`src/rtl/fetch_prefetch_queue.sv`:
```
// rtl/fetch_prefetch_queue.sv - byte-wise instruction fetch FSM feeding a small instruction/PC prefetch FIFO
// Assembles big-endian 16-bit instructions from two byte reads and queues them for decode.
module fetch_prefetch_queue #(
  parameter int unsigned DEPTH    = 4,
  parameter logic [15:0] RESET_PC = 16'h0000
) (
  input  logic                     CK,
  input  logic                     RST,
  output logic                     MEM_REQ,
  output logic [15:0]              MEM_ADDR,
  input  logic [7:0]               MEM_RDATA,
  input  logic                     MEM_ACK,
  input  logic                     REDIR,
  input  logic [15:0]              REDIR_PC,
  output logic [15:0]              IR,
  output logic [15:0]              IR_PC,
  output logic                     IR_VALID,
  input  logic                     IR_READY,
  output logic [$clog2(DEPTH):0]   COUNT
);

  localparam int unsigned AW = $clog2(DEPTH);
  localparam logic [AW:0] DEPTH_C = (AW+1)'(DEPTH);

  typedef enum logic {ST_HI, ST_LO} state_e;

  state_e        state_q, state_d;
  logic [15:0]   pc_q, pc_d;
  logic [7:0]    hi_q, hi_d;
  logic [AW-1:0] wr_ptr_q, wr_ptr_d;
  logic [AW-1:0] rd_ptr_q, rd_ptr_d;
  logic [AW:0]   count_q, count_d;
  logic [15:0]   ir_mem_q [DEPTH];
  logic [15:0]   pc_mem_q [DEPTH];
  logic          push, pop;

  // Request depends only on registered state, except that reset and redirect suppress it.
  always_comb begin
    state_d  = state_q;
    pc_d     = pc_q;
    hi_d     = hi_q;
    push     = 1'b0;
    MEM_ADDR = (state_q == ST_LO) ? pc_q + 16'd1 : pc_q;
    MEM_REQ  = 1'b0;
    if (!RST && !REDIR) begin
      MEM_REQ = (state_q == ST_LO) || (count_q != DEPTH_C);
    end
    if (REDIR) begin
      state_d = ST_HI;
      pc_d    = {REDIR_PC[15:1], 1'b0};
    end else if (MEM_REQ && MEM_ACK) begin
      if (state_q == ST_HI) begin
        hi_d    = MEM_RDATA;
        state_d = ST_LO;
      end else begin
        push    = 1'b1;
        pc_d    = pc_q + 16'd2;
        state_d = ST_HI;
      end
    end
  end

  assign IR_VALID = (count_q != '0);
  assign pop      = IR_VALID && IR_READY && !REDIR;
  assign COUNT    = count_q;
  assign IR       = IR_VALID ? ir_mem_q[rd_ptr_q] : 16'h0000;
  assign IR_PC    = IR_VALID ? pc_mem_q[rd_ptr_q] : 16'h0000;

  always_comb begin
    wr_ptr_d = wr_ptr_q;
    rd_ptr_d = rd_ptr_q;
    count_d  = count_q;
    if (REDIR) begin
      wr_ptr_d = '0;
      rd_ptr_d = '0;
      count_d  = '0;
    end else begin
      if (push) wr_ptr_d = wr_ptr_q + 1'b1;
      if (pop)  rd_ptr_d = rd_ptr_q + 1'b1;
      case ({push, pop})
        2'b10:   count_d = count_q + 1'b1;
        2'b01:   count_d = count_q - 1'b1;
        default: count_d = count_q;
      endcase
    end
  end

  always_ff @(posedge CK or posedge RST) begin
    if (RST) begin
      state_q  <= ST_HI;
      pc_q     <= RESET_PC;
      hi_q     <= 8'h00;
      wr_ptr_q <= '0;
      rd_ptr_q <= '0;
      count_q  <= '0;
    end else begin
      state_q  <= state_d;
      pc_q     <= pc_d;
      hi_q     <= hi_d;
      wr_ptr_q <= wr_ptr_d;
      rd_ptr_q <= rd_ptr_d;
      count_q  <= count_d;
    end
  end

  // Payload storage needs no reset: entries are only visible while counted.
  always_ff @(posedge CK) begin
    if (push) begin
      ir_mem_q[wr_ptr_q] <= {hi_q, MEM_RDATA};
      pc_mem_q[wr_ptr_q] <= pc_q;
    end
  end

endmodule

```
`config.mk`:
```
export PLATFORM = asap7
export DESIGN_NAME = fetch_prefetch_queue
export DESIGN_NICKNAME = d
export VERILOG_FILES = /design/src/rtl/fetch_prefetch_queue.sv
export SDC_FILE = /design/constraint.sdc
export NUM_CORES = 1
export LEC_CHECK = 0
export ABC_AREA = 1
export CORE_AREA = 1 1 17.5 17.7
export CORNER = BC
export CTS_CLUSTER_DIAMETER = 30
export CTS_CLUSTER_SIZE = 25
export DETAILED_ROUTE_END_ITERATION = 10
export DIE_AREA = 0 0 18.5 18.7
export DONT_BUFFER_PORTS = 1
export PLACE_DENSITY = 0.68
export SYNTH_ARGS = -nofsm -noshare
export SYNTH_HDL_FRONTEND = slang
export SYNTH_SLANG_ARGS = --single-unit
```
`constraint.sdc`:
```
# times in ps, capacitances in fF
create_clock -name CK -period 540 [get_ports CK]
set_input_delay 81 -clock CK [delete_from_list [all_inputs] [get_ports CK]]
set_output_delay 81 -clock CK [all_outputs]
set_load 1 [all_outputs]
```
# Yosys cells after proc, flatten, opt, wreduce, memory -nomap -nowiden
# Memory sizes are Yosys's and may differ from the RTL's.
# Index checks and enable logic that the tools add are counted.
# Widths: inputs -> output; s select.
[word_totals]
reg_bits = 32
ram_bits = 128
input_bits = 29
output_inout_bits = 53
wordCells = 55
n_memories = 2
[memory_table]
columns = ["memory", "depth", "word_bits", "read_ports", "rd_clocked_by_memory_dff", "wr", "line_no", "source"]
rows = [
  ["ir_mem_q", 4, 16, 1, 0, 1, "33", "logic [15:0] ir_mem_q [DEPTH];"],
  ["pc_mem_q", 4, 16, 1, 0, 1, "34", "logic [15:0] pc_mem_q [DEPTH];"],
]
[op_classes]
add_sub_neg = 6
n_eq_ne = 3
muxes = 21
n_bitwise = 2
reduce_logical = 15
[ops]
columns = ["op", "n"]
rows = [
  ["$mux 16", 6],
  ["$add 16x1->16 const B", 1],
  ["$add 16x2->16 const B", 1],
  ["$mux 1", 9],
  ["$mux 2", 4],
  ["$reduce_bool 2->1", 4],
  ["$pmux 3 s2", 1],
  ["$reduce_bool 3->1", 2],
  ["$add 2x1->2 const B", 2],
  ["$logic_and 1x1->1", 4],
  ["$add 3x1->3 const B", 1],
  ["$mux 3", 1],
  ["$ne 3x3->1 const B", 1],
  ["$reduce_and 3->1", 1],
  ["$sub 3x1->3 const B", 1],
  ["$eq 2x1->1 const B", 1],
  ["$eq 2x2->1 const B", 1],
  ["$logic_not 1->1", 2],
  ["$not 1->1", 2],
  ["$reduce_and 2->1", 1],
  ["$logic_or 1x1->1", 1],
]

# Depth between registers and ports, before layout
# Gate-level depths: netlist (run 1).
[logic_depth]
ltp_word = 9
mapped_depth = 10
ltp_nobuf = 10

# Least setup slack after synthesis (run 1)
# Ideal clock, no wire load.
[synth_timing]
path_kind = "in2reg"
startpoint = "input port RST"
endpoint = "register count_q[2], in the netlist COUNT[2]"
setup_ps = 15.0
arrival_time_ps = 258.1
t_required_ps = 525.0
setup_slack_ps = 266.9
stages = 9
path_buffers = 0
cell_sequence = "INVx1 NAND2x1 AOI21x1 NAND2x1 OAI21x1 OAI21x1 OAI21x1 AND2x2 NOR2x1"
[synth_between]
elab_chain_len = 9
elab_cells_between_ends = 11
cone_classes = "2 x eq/ne; 5 x mux; 4 x reduce/logical"
[synth_rtl]
columns = ["element", "line_no", "source"]
rows = [
  ["start: declaration", "8", "input logic RST,"],
  ["$logic_not 1->1 (no line) *", "--", ""],
  ["$logic_and 1x1->1 *", "45", "if (!RST && !REDIR) begin"],
  ["$mux 1 *", "45", ""],
  ["via MEM_REQ", "9", "output logic MEM_REQ,"],
  ["$logic_and 1x1->1 *", "51", "end else if (MEM_REQ && MEM_ACK) begin"],
  ["$mux 1 *", "51", ""],
  ["$mux 1 *", "48", "if (REDIR) begin"],
  ["$eq 2x1->1 or $eq 2x2->1 (tied branches)", "80", "case ({push, pop})"],
  ["$pmux 3 s2", "80", ""],
  ["$mux 3", "73", "if (REDIR) begin"],
  ["end signal: assignment", "102", "count_q <= count_d;"],
  ["end: declaration", "32", "logic [AW:0] count_q, count_d;"],
]
# Mark *: on every way through the listed nets, which the timed path passes. The rest lies on a longest branch.
# A chain may end at the register's enable or synchronous reset.

# Final worst setup path (run 1)
[layout_timing]
startpoint = "register rd_ptr_q[0]"
endpoint = "output port IR_PC[9]"
[layout_between]
elab_chain_len = 2
[layout_rtl]
columns = ["element", "line_no", "source"]
rows = [
  ["start: declaration", "31", "logic [AW-1:0] rd_ptr_q, rd_ptr_d;"],
  ["start signal: assignment", "101", "rd_ptr_q <= rd_ptr_d;"],
  ["$mem_v2 4x16", "--", ""],
  ["$mux 16", "67", "assign IR_PC = IR_VALID ? pc_mem_q[rd_ptr_q] : 16'h0000;"],
  ["end: declaration", "16", "output logic [15:0] IR_PC,"],
]
# Every way passes these cells.

==> results of run 1 <==
per-layer routing:
layer | up-vias | wire length (um)
M2 | 3638 | 852
M3 | 297 | 884
M7 | - | 0
M5 | 0 | 64
M6 | 0 | 0
M1 | 2598 | -
M4 | 61 | 187
Yosys cell counts:
master,number
OA21x2,128
AOI21x1,38
BUFx6f,3
NOR3x2,1
BUFx4f,3
AO22x1,4
BUFx2,47
INVx1,36
NOR3x1,1
NOR2x1,18
TIEHIx1,1
INVx3,1
AND3x1,12
BUFx3,13
AO221x1,5
AND2x4,2
OAI22x1,1
OAI21x1,12
AND3x4,1
DFFASRHQNx1,31
TIELOx1,1
AND2x2,10
NAND2x2,4
XOR2x2,9
DFFHQNx1,124
INVx2,2
NAND2x1,142
AOI221x1,1
AO21x1,141
AOI22x1,3
worst min-delay path by stage:
stage / startpoint / to / slack, ps
floorplan: ir_mem_q[3][10]$_DFFE_PP_ / ir_mem_q[3][10]$_DFFE_PP_ / 43
global placement: ir_mem_q[2][0]$_DFFE_PP_ / ir_mem_q[2][0]$_DFFE_PP_ / 44
detailed placement: pc_mem_q[1][2]$_DFFE_PP_ / pc_mem_q[1][2]$_DFFE_PP_ / 44
CTS: REDIR_PC[9] / pc_q[9]$_DFFE_PP0P_ / 14
global route: REDIR_PC[15] / pc_q[15]$_DFFE_PP0P_ / 12
finish: REDIR_PC[15] / pc_q[15]$_DFFE_PP0P_ / 17
cell families (layout without fill, tap and decap cells):
group | after synthesis | count (layout) | synth area share
and+or+nand+nor | 191 | 191 | 0.163
other | 2 | 32 | 0.000815
AOI/OAI and AO/OA | 333 | 333 | 0.310
DFF | 155 | 155 | 0.447
xor gates and xnor gates | 9 | 9 | 0.0135
buffers and inverters | 105 | 75 | 0.0663
final cells by class:
class | count | area, um^2
clock inverter | 13 | 2.67
tap | 122 | 3.56
tie | 32 | 1.40
fill | 1341 | 157
clock buffer | 19 | 4.24
inverter | 39 | 1.78
sequential | 155 | 47.9
timing repair buffer | 4 | 0.350
multi-input combinational | 533 | 52.2
per-stage QoR:
| step | total power, mW | util | hold WS (ps) | area [um^2] |
|---|---|---|---|---|
| 2_1_floorplan | 0.897 | - | 43.3 | 109 |
| 6_report | 1.37 | 0.421 | 16.7 | 114 |
| 3_3_place_gp | 0.943 | 0.395 | 44.1 | 107 |
| 3_5_place_dp | 0.944 | 0.395 | 44.0 | 107 |
| 5_1_grt | 1.42 | 0.421 | 12.3 | 114 |
| 4_1_cts | 1.38 | 0.421 | 13.6 | 114 |
sequential cells by signal, indices dropped and copies added, names as in the netlist:
signal / flops
ir_mem_q: 64
pc_mem_q: 60
wr_ptr_q: 2
pc_q: 15
COUNT: 3
rd_ptr_q: 2
hi_q: 8
state_q: 1
power groups by stage:
stage	sequential, mW	clock (mW)	combinational [mW]
2_1_floorplan	0.527	0	0.370
4_1_cts	0.517	0.450	0.415
5_1_grt	0.519	0.463	0.435
3_3_place_gp	0.530	0	0.413
3_5_place_dp	0.530	0	0.414
6_report	0.516	0.446	0.407
==> results.ini, run 1 <==
[floorplanning]
die_h_um = 18.7
coreArea_um2 = 271
rows = 61
start_util = 0.395
die-area_um2 = 346
fp.dieW_um = 18.5
io_pins = 82

[outcome]
outcome = completed

[flow_run]
cap_violations = 0

[min_path]
min_path_type = input pin to flip-flop
min_path_cells = 2

[critical_path]
path_cells = BUFx3, INVx2, AO21x1, AO21x1, AOI21x1
start_kind = flip-flop
crit_start = rd_ptr_q[0]$_DFFE_PP0P_
slowest_delay_ps = 97
r2r_end = ir_mem_q[3][4]$_DFFE_PP_
critical_path.top_delay_family = buffers and inverters
rr_worst_depth = 6
critPathKind = flip-flop to output pin
cpMostUsedCell = AO21x1
rrSetupSlack_ps = 194
crit_buf_inv = 2
critPathCaptureType = output pin
crit_end = IR_PC[9]
cpMaxStageDelayCell = INVx2
r2r_start = state_q$_DFFE_PP0P_
worstPathArrival_ps = 333
cp.depth = 5
worstPathMaxFanout = 65
critical_path_required_ps = 459

[timing]
slew_headroom = 0.237
rsz0062_at_grt = false
setup_viol = 0
fmax_mhz = 2420
period_needed_ps = 414
finalCritPeriodShare = 0.767
fin_tns_setup_ps = 0
worst_pin_slew_ps = 244
hold_violations = 0
setup_ws_ps = 126
drv_slew = 0
finalClockSkew_ps = 4.56

[final_layout]
area_growth_pct = 6.33
diodes = 0
mostFrequentLayoutCells = NAND2x1 (142), AO21x1 (141), OA21x2 (128)
fin_cells = 917
drive_gt1_frac = 0.245
final_common_cell = NAND2x1
nets = 811

[global_route]
use_m3 = 0.131
grt_pass1_vias = 6023
grt_max_degree = 66
grt_use_total = 0.0718
grt.busiest_layer = M2
m4_usage = 0.0323
m2_usage = 0.171
globalRouteOverflowTotal = 0
grt_pass1_wl_mm = 3.18

[power]
powerDensity_nw_per_um2 = 12000
ir_drop_mv = 3.01
switchingPower_mw = 0.460
p_sw_frac = 0.336
pwr-share-comb = 0.297
seqPwrFrac = 0.377
p_clk_frac = 0.326
intPower_mw = 0.909
static-leakage-power_nw = 68.6

[detailed_routing]
vias_per_cell = 7.19
dr.pass1.iters = 4
drtAntennaViolNets = 0
via_count = 6594
wl_per_cell_um = 2.17
drcViolationCount = 0
first_iter_violations = 135
wl_mm = 1.99

[cts]
cts_made_buffers = 17
clkLatencyLatePin_ps = 63
root_buffer = BUFx4
post_cts_resize_count = 0
ctsHtreeMaxLevel = 4
clock-sinks = 155
cts_hold_buffers = 0
clk_path_buf_depth = 2
cts_tree = done
path_clk_slew_ps = 14
post-cts-setup-buffers = 0

[placed_design]
dpl.hpwl_mm = 1.22
io_buffers = 0
dp_worst_setup_slack_ps = 186
place_inst = 885
gp_congestion = 0.530

[yosys]
syn_inst = 795
yosysSeqAreaShare = 0.447
synth_area_um2 = 107
synth_area_leader_cell = DFFHQNx1
synth.ff_latch_count = 155
synth.top_cell.area_share = 0.337
synth_cell_types = 30
yosys-top-cells-area = DFFHQNx1 (34%), OA21x2 (12%), NAND2x1 (12%)
synth_warnings = 1
avgSynthCellArea_um2 = 0.135

(Power assumes the default switching activity.)
==> run 2: changes to the inputs <==
Settings changed: ABC_AREA 1 to 0, CORE_AREA 1 1 17.5 17.7 to 1 1 17.9 18.1, DIE_AREA 0 0 18.5 18.7 to 0 0 18.9 19.1, PLACE_DENSITY 0.68 to 0.69.
Clock period 540 ps to 406 ps, I/O delays scaled along.
==> run 2 against run 1 <==
Against the previous run:
- critical endpoint is now IR_PC[4]
- synthesized area is 5.1% higher
- first-iteration DRC count increased by 13%
- cell count increased by 9.4%
- clock-buffer cell count grew 8
- synthesized cell count is 9.4% higher
- clock power rose by 21%
- total power down 0.68%
- sequential power increased by 30%
- register-to-register slack worse by 51 ps
- clock skew is 0.32 ps higher
- sequential cell count unchanged
==> results.ini, run 2 <==
[timing]
slew_headroom = 0.378
finalCritPeriodShare = 0.828
worst_pin_slew_ps = 199
fmax_mhz = 2970
fin_tns_setup_ps = 0
drv_slew = 0
setup_viol = 0
period_needed_ps = 336
hold_violations = 0
rsz0062_at_grt = false
finalClockSkew_ps = 4.88

[detailed_routing]
wl_per_cell_um = 2.18
vias_per_cell = 7.24
drtAntennaViolNets = 0
wl_mm = 2.19
dr.pass1.iters = 4
drcViolationCount = 0
first_iter_violations = 153
via_count = 7261

[critical_path]
critical_path_required_ps = 345
critPathCaptureType = output pin
r2r_start = state_q$_DFFE_PP0P_
path_cells = BUFx6f, NAND2x1, OA211x2, OA21x2
critical_path.top_delay_family = flip-flops
slowest_delay_ps = 90
cpMaxStageDelayCell = DFFASRHQNx1
worstPathMaxFanout = 50
crit_buf_inv = 1
worstPathArrival_ps = 275
critPathKind = flip-flop to output pin
crit_start = rd_ptr_q[0]$_DFFE_PP0P_
start_kind = flip-flop

[yosys]
synth.top_cell.area_share = 0.321
yosysMostFrequentCell = NAND2x1
synth.ff_latch_count = 155
synth_area_um2 = 113
async_flop_share = 0.200
avgSynthCellArea_um2 = 0.130
yosys-top-cells-area = DFFHQNx1 (32%), NAND2x1 (11%), OA21x2 (11%)
synth_warnings = 1
synth_area_leader_cell = DFFHQNx1
syn_inst = 870
synthFlopType = DFFHQNx1
yosysSeqAreaShare = 0.425
synth_cell_types = 36
synth_common_cells = NAND2x1 (143), DFFHQNx1 (124), OA21x2 (120)

[final_layout]
area_growth_pct = 5.17
largest_reg_flops = 64
utilization = 0.414
regMostFlops = ir_mem_q
top_regs = ir_mem_q (64), pc_mem_q (60), pc_q (15)
drive_gt1_frac = 0.372
final_common_cell = NAND2x1
fillers = 1381
nets = 893
fin_area_um2 = 119
diodes = 0
mostFrequentLayoutCells = NAND2x1 (143), DFFHQNx1 (124), OA21x2 (120)

[placed_design]
gp_congestion = 0.532
io_buffers = 0
dpl.hpwl_mm = 1.44
placed_cell_area_um2 = 112

[global_route]
globalRouteOverflowTotal = 0
grt_max_degree = 55
grt_pass1_wl_mm = 3.36
grt_use_total = 0.0731
grt_pass1_vias = 6464

[floorplanning]
fp.dieW_um = 18.9
io_pins = 82
die_h_um = 19.1
coreArea_um2 = 287
rows = 63
die-area_um2 = 361
start_util = 0.394

[min_path]
min_path_type = input pin to flip-flop
min-delay-start = MEM_RDATA[3]

[flow_run]
cap_violations = 0

[cts]
root_buffer = BUFx4
clock-sinks = 155
clk_path_buf_depth = 2
cts_made_buffers = 17
clkLatencyLatePin_ps = 63
cts_tree = done
post_cts_resize_count = 0
ctsHtreeMaxLevel = 4
post-cts-setup-buffers = 0
path_clk_slew_ps = 12
cts_hold_buffers = 10

[power]
powerDensity_nw_per_um2 = 11500
static-leakage-power_nw = 79.8
ir_drop_mv = 3.22

[outcome]
outcome = completed

-- run 2: cell count changes in the layout (fill, tap and decap cells not counted), sizes merged, moves of 8 or more --
cell	previous run	this run
OR2	0	14
BUF	23	55
OR3	0	12
AO21	141	30
INV	46	97
OA21	128	120
AND2	12	51
OA211	0	70
OAI21	12	3
XOR2	9	0
AND3	13	4
OR4	0	8
-- run 2: worst paths after layout --
check	endpoint	slack [ps]	cells past startpoint
worst min register to register	pc_mem_q[0][6]$_DFFE_PP_	36	1
worst max register to register	ir_mem_q[1][12]$_DFFE_PP_	143	4
min in group asynchronous	COUNT[1]$_DFFE_PP0P_	37	1
max in group asynchronous	hi_q[1]$_DFFE_PP0P_	335	1
worst max-delay path	IR_PC[4]	70	4
worst min-delay path	ir_mem_q[2][3]$_DFFE_PP_	4	1
-- run 2: logic make-up after synthesis --
kind of cell / synth area share
other: 0.000776
AOI/OAI and AO/OA: 0.265
DFF: 0.425
and+or+nand+nor: 0.211
xor gates and xnor gates: 0.00427
buffers and inverters: 0.0944
-- run 2: where the power goes --
part | internal, mW | leakage (nW) | total [mW] | switching, mW
registers | 0.618 | 22.0 | 0.672 | 0.0537
logic | 0.0873 | 53.1 | 0.147 | 0.0596
clock network | 0.321 | 4.62 | 0.541 | 0.221
-- run 2: stage by stage --
stage               setup slack (ps)  power, mW  hold slack [ps]  cells
detailed placement               143      0.831             36.5    953
floorplan                        197      0.826             35.5    900
CTS                             79.4       1.36           0.0388    995
finish                          69.7       1.36             3.72   1003
global route                    60.3       1.39           0.0320   1003
global placement                 143      0.829             36.2    953
-- run 2: layer usage --
metal	routed length, um	track usage
M2	925	0.167
M3	1020	0.142
M4	168	0.0258
M5	72	0.0235
M6	0	0
M7	0	0
-- run 2: worst register-to-register path: stages, from the launching register on --
cell and delay [ps]:
DFFASRHQNx1 65, INVx2 28, AND5x2 73, BUFx3 54, OA21x2 32
-- run 2: area by class of cell --
cell class / instances / area (um^2) / share of cell area
Timing Repair Buffer: 28 / 2.30 / 0.0194
Tap cell: 126 / 3.67 / 0.0310
Clock inverter: 5 / 0.379 / 0.00320
Tie cell: 32 / 1.40 / 0.0118
Clock buffer: 27 / 4.74 / 0.0399
Inverter: 92 / 4.05 / 0.0342
Multi-Input combinational cell: 538 / 54.2 / 0.457
Sequential cell: 155 / 47.9 / 0.404
==> run 3: changes to the inputs <==
Settings changed: ABC_AREA 0 to 1, CORE_AREA 1 1 17.9 18.1 to 1 1 17.5 17.7, DIE_AREA 0 0 18.9 19.1 to 0 0 18.5 18.7, PLACE_DENSITY 0.69 to 0.7.
Clock period 406 ps to 305 ps, I/O delays scaled along.
==> run 3 against run 2 <==
Against the previous run:
- critical path depth did not move
- sequential power rose by 36%
- clock skew fell by 0.64 ps
- critical endpoint is now IR_PC[6]
- clock-buffer cell count fell by 7
- first-iteration DRC count fell by 5.2%
- core utilization rose by 2.0 points
- cell count fell by 3.1%
==> results.ini, run 3 (synthesized netlist as in run 1, its figures left out) <==
[outcome]
outcome = completed

[final_layout]
fin_area_um2 = 118
final_common_cell = NAND2x1
area_growth_pct = 9.80
largest_reg_flops = 64
fillers = 1309
diodes = 0
nets = 866
regMostFlops = ir_mem_q
mostFrequentLayoutCells = NAND2x1 (142), AO21x1 (141), OA21x2 (128)
drive_gt1_frac = 0.294
top_regs = ir_mem_q (64), pc_mem_q (60), pc_q (15)
multi_input_area_um2 = 52.2
seqCellArea_um2 = 47.9

[cts]
clk_path_buf_depth = 2
cts_tree = done
ctsHtreeMaxLevel = 4
root_buffer = BUFx4
clkLatencyLatePin_ps = 63
clock-sinks = 155
post-cts-setup-buffers = 0
path_clk_slew_ps = 14
cts_made_buffers = 17

[critical_path]
r2r_start = COUNT[2]$_DFFE_PP0P_
r2r_end = pc_q[15]$_DFFE_PP0P_
start_kind = flip-flop
critPathCaptureType = output pin
critical_path_required_ps = 259
rr_worst_depth = 10
critPathKind = flip-flop to output pin
rrSetupSlack_ps = 54
worstPathArrival_ps = 245
worstPathMaxFanout = 32

[global_route]
grt_use_total = 0.0728
globalRouteOverflowTotal = 0
grt_pass1_vias = 6303
grt_max_degree = 63
grt_pass1_wl_mm = 3.24

[timing]
drv_slew = 0
finalCritPeriodShare = 0.954
setup_viol = 0
finalClockSkew_ps = 4.24
fmax_mhz = 3440
rsz0062_at_grt = false
period_needed_ps = 291
fin_tns_setup_ps = 0
slew_headroom = 0.623
worst_pin_slew_ps = 120
hold_violations = 0

[placed_design]
io_buffers = 0
placed_cell_area_um2 = 109
gp_congestion = 0.528
dpl.hpwl_mm = 1.32

[min_path]
min_path_cells = 4
min-delay-start = MEM_ACK
hold_end = COUNT[1]$_DFFE_PP0P_
min_path_type = input pin to flip-flop

[floorplanning]
io_pins = 82
die-area_um2 = 346
coreArea_um2 = 271
die_h_um = 18.7
rows = 61
start_util = 0.395
fp.dieW_um = 18.5

[detailed_routing]
wl_mm = 2.03
dr.pass1.iters = 4
via_count = 6933
drcViolationCount = 0
drtAntennaViolNets = 0
wl_per_cell_um = 2.09
vias_per_cell = 7.13
first_iter_violations = 145

[power]
ir_drop_mv = 5.89
static-leakage-power_nw = 73.6
power.total_mw = 2.44
powerDensity_nw_per_um2 = 20700

[flow_run]
cap_violations = 0

## run 3: cell types whose count changed in the layout (fill, tap and decap cells not counted), sizes merged, moves of 9 or more
cell and change:
AND2 -39, AND3 +9, AO21 +111, BUF +24
INV -47, OA211 -70, OAI21 +9, OR2 -14
OR3 -12, XOR2 +9
## run 3: worst max-delay path by stage
stage | startpoint | to | slack, ps
after global routing | COUNT[1]$_DFFE_PP0P_ | IR_PC[15] | 2
after global placement | COUNT[1]$_DFFE_PP0P_ | COUNT[2]$_DFFE_PP0P_ | 62
final | COUNT[1]$_DFFE_PP0P_ | IR_PC[6] | 14
after floorplan | RST | COUNT[2]$_DFFE_PP0P_ | 67
after detailed placement | COUNT[1]$_DFFE_PP0P_ | COUNT[2]$_DFFE_PP0P_ | 60
after CTS | COUNT[1]$_DFFE_PP0P_ | IR_PC[15] | 13
## run 3: metal layers
metal | routed length [um] | up-vias | global-route usage | share of wire
M4 | 172 | 59 | 0.0237 | 0.085
M6 | 0 | 0 | 0 | 0
M1 | - | 2708 | - | -
M7 | 0 | - | 0 | 0
M2 | 862 | 3806 | 0.176 | 0.42
M3 | 932 | 360 | 0.139 | 0.46
M5 | 62 | 0 | 0.0187 | 0.031
## run 3: repair_timing
action,in CTS,in global routing
endpoints found under the hold margin,74,12
hold buffers,35,4
resized for setup,0,0
## run 3: worst max-delay path, cell delays in order, from the launching register on
cell         delay, ps
DFFASRHQNx1         53
NAND2x1             32
NOR2x1              12
BUFx3               46
AOI21x1             25
## run 3: layout make-up
| type | count | area share |
|---|---|---|
| multi-input cells | 533 | 0.443 |
| flip-flops and latches | 155 | 0.407 |
| repair buffers | 59 | 0.0439 |
| clock buffers | 20 | 0.0370 |
| well taps | 122 | 0.0302 |
| inverters | 39 | 0.0151 |
| clock inverters | 12 | 0.0123 |
| tie cells | 32 | 0.0119 |
## run 3: through the flow
step           utilization  cells  setup WS [ps]  hold WS (ps)
6_report             0.434    972           14.0          3.00
5_1_grt              0.434    972           1.73         0.381
4_1_cts              0.433    968           12.6         0.388
3_5_place_dp         0.402    901           59.8          44.0
3_3_place_gp         0.402    901           62.2          43.9
2_1_floorplan            -    825           67.2          43.3
## run 3: power breakdown
group / internal [mW] / switching, mW / total, mW
combinational: 0.334 / 0.411 / 0.745
sequential: 0.859 / 0.0537 / 0.913
clock: 0.435 / 0.343 / 0.778
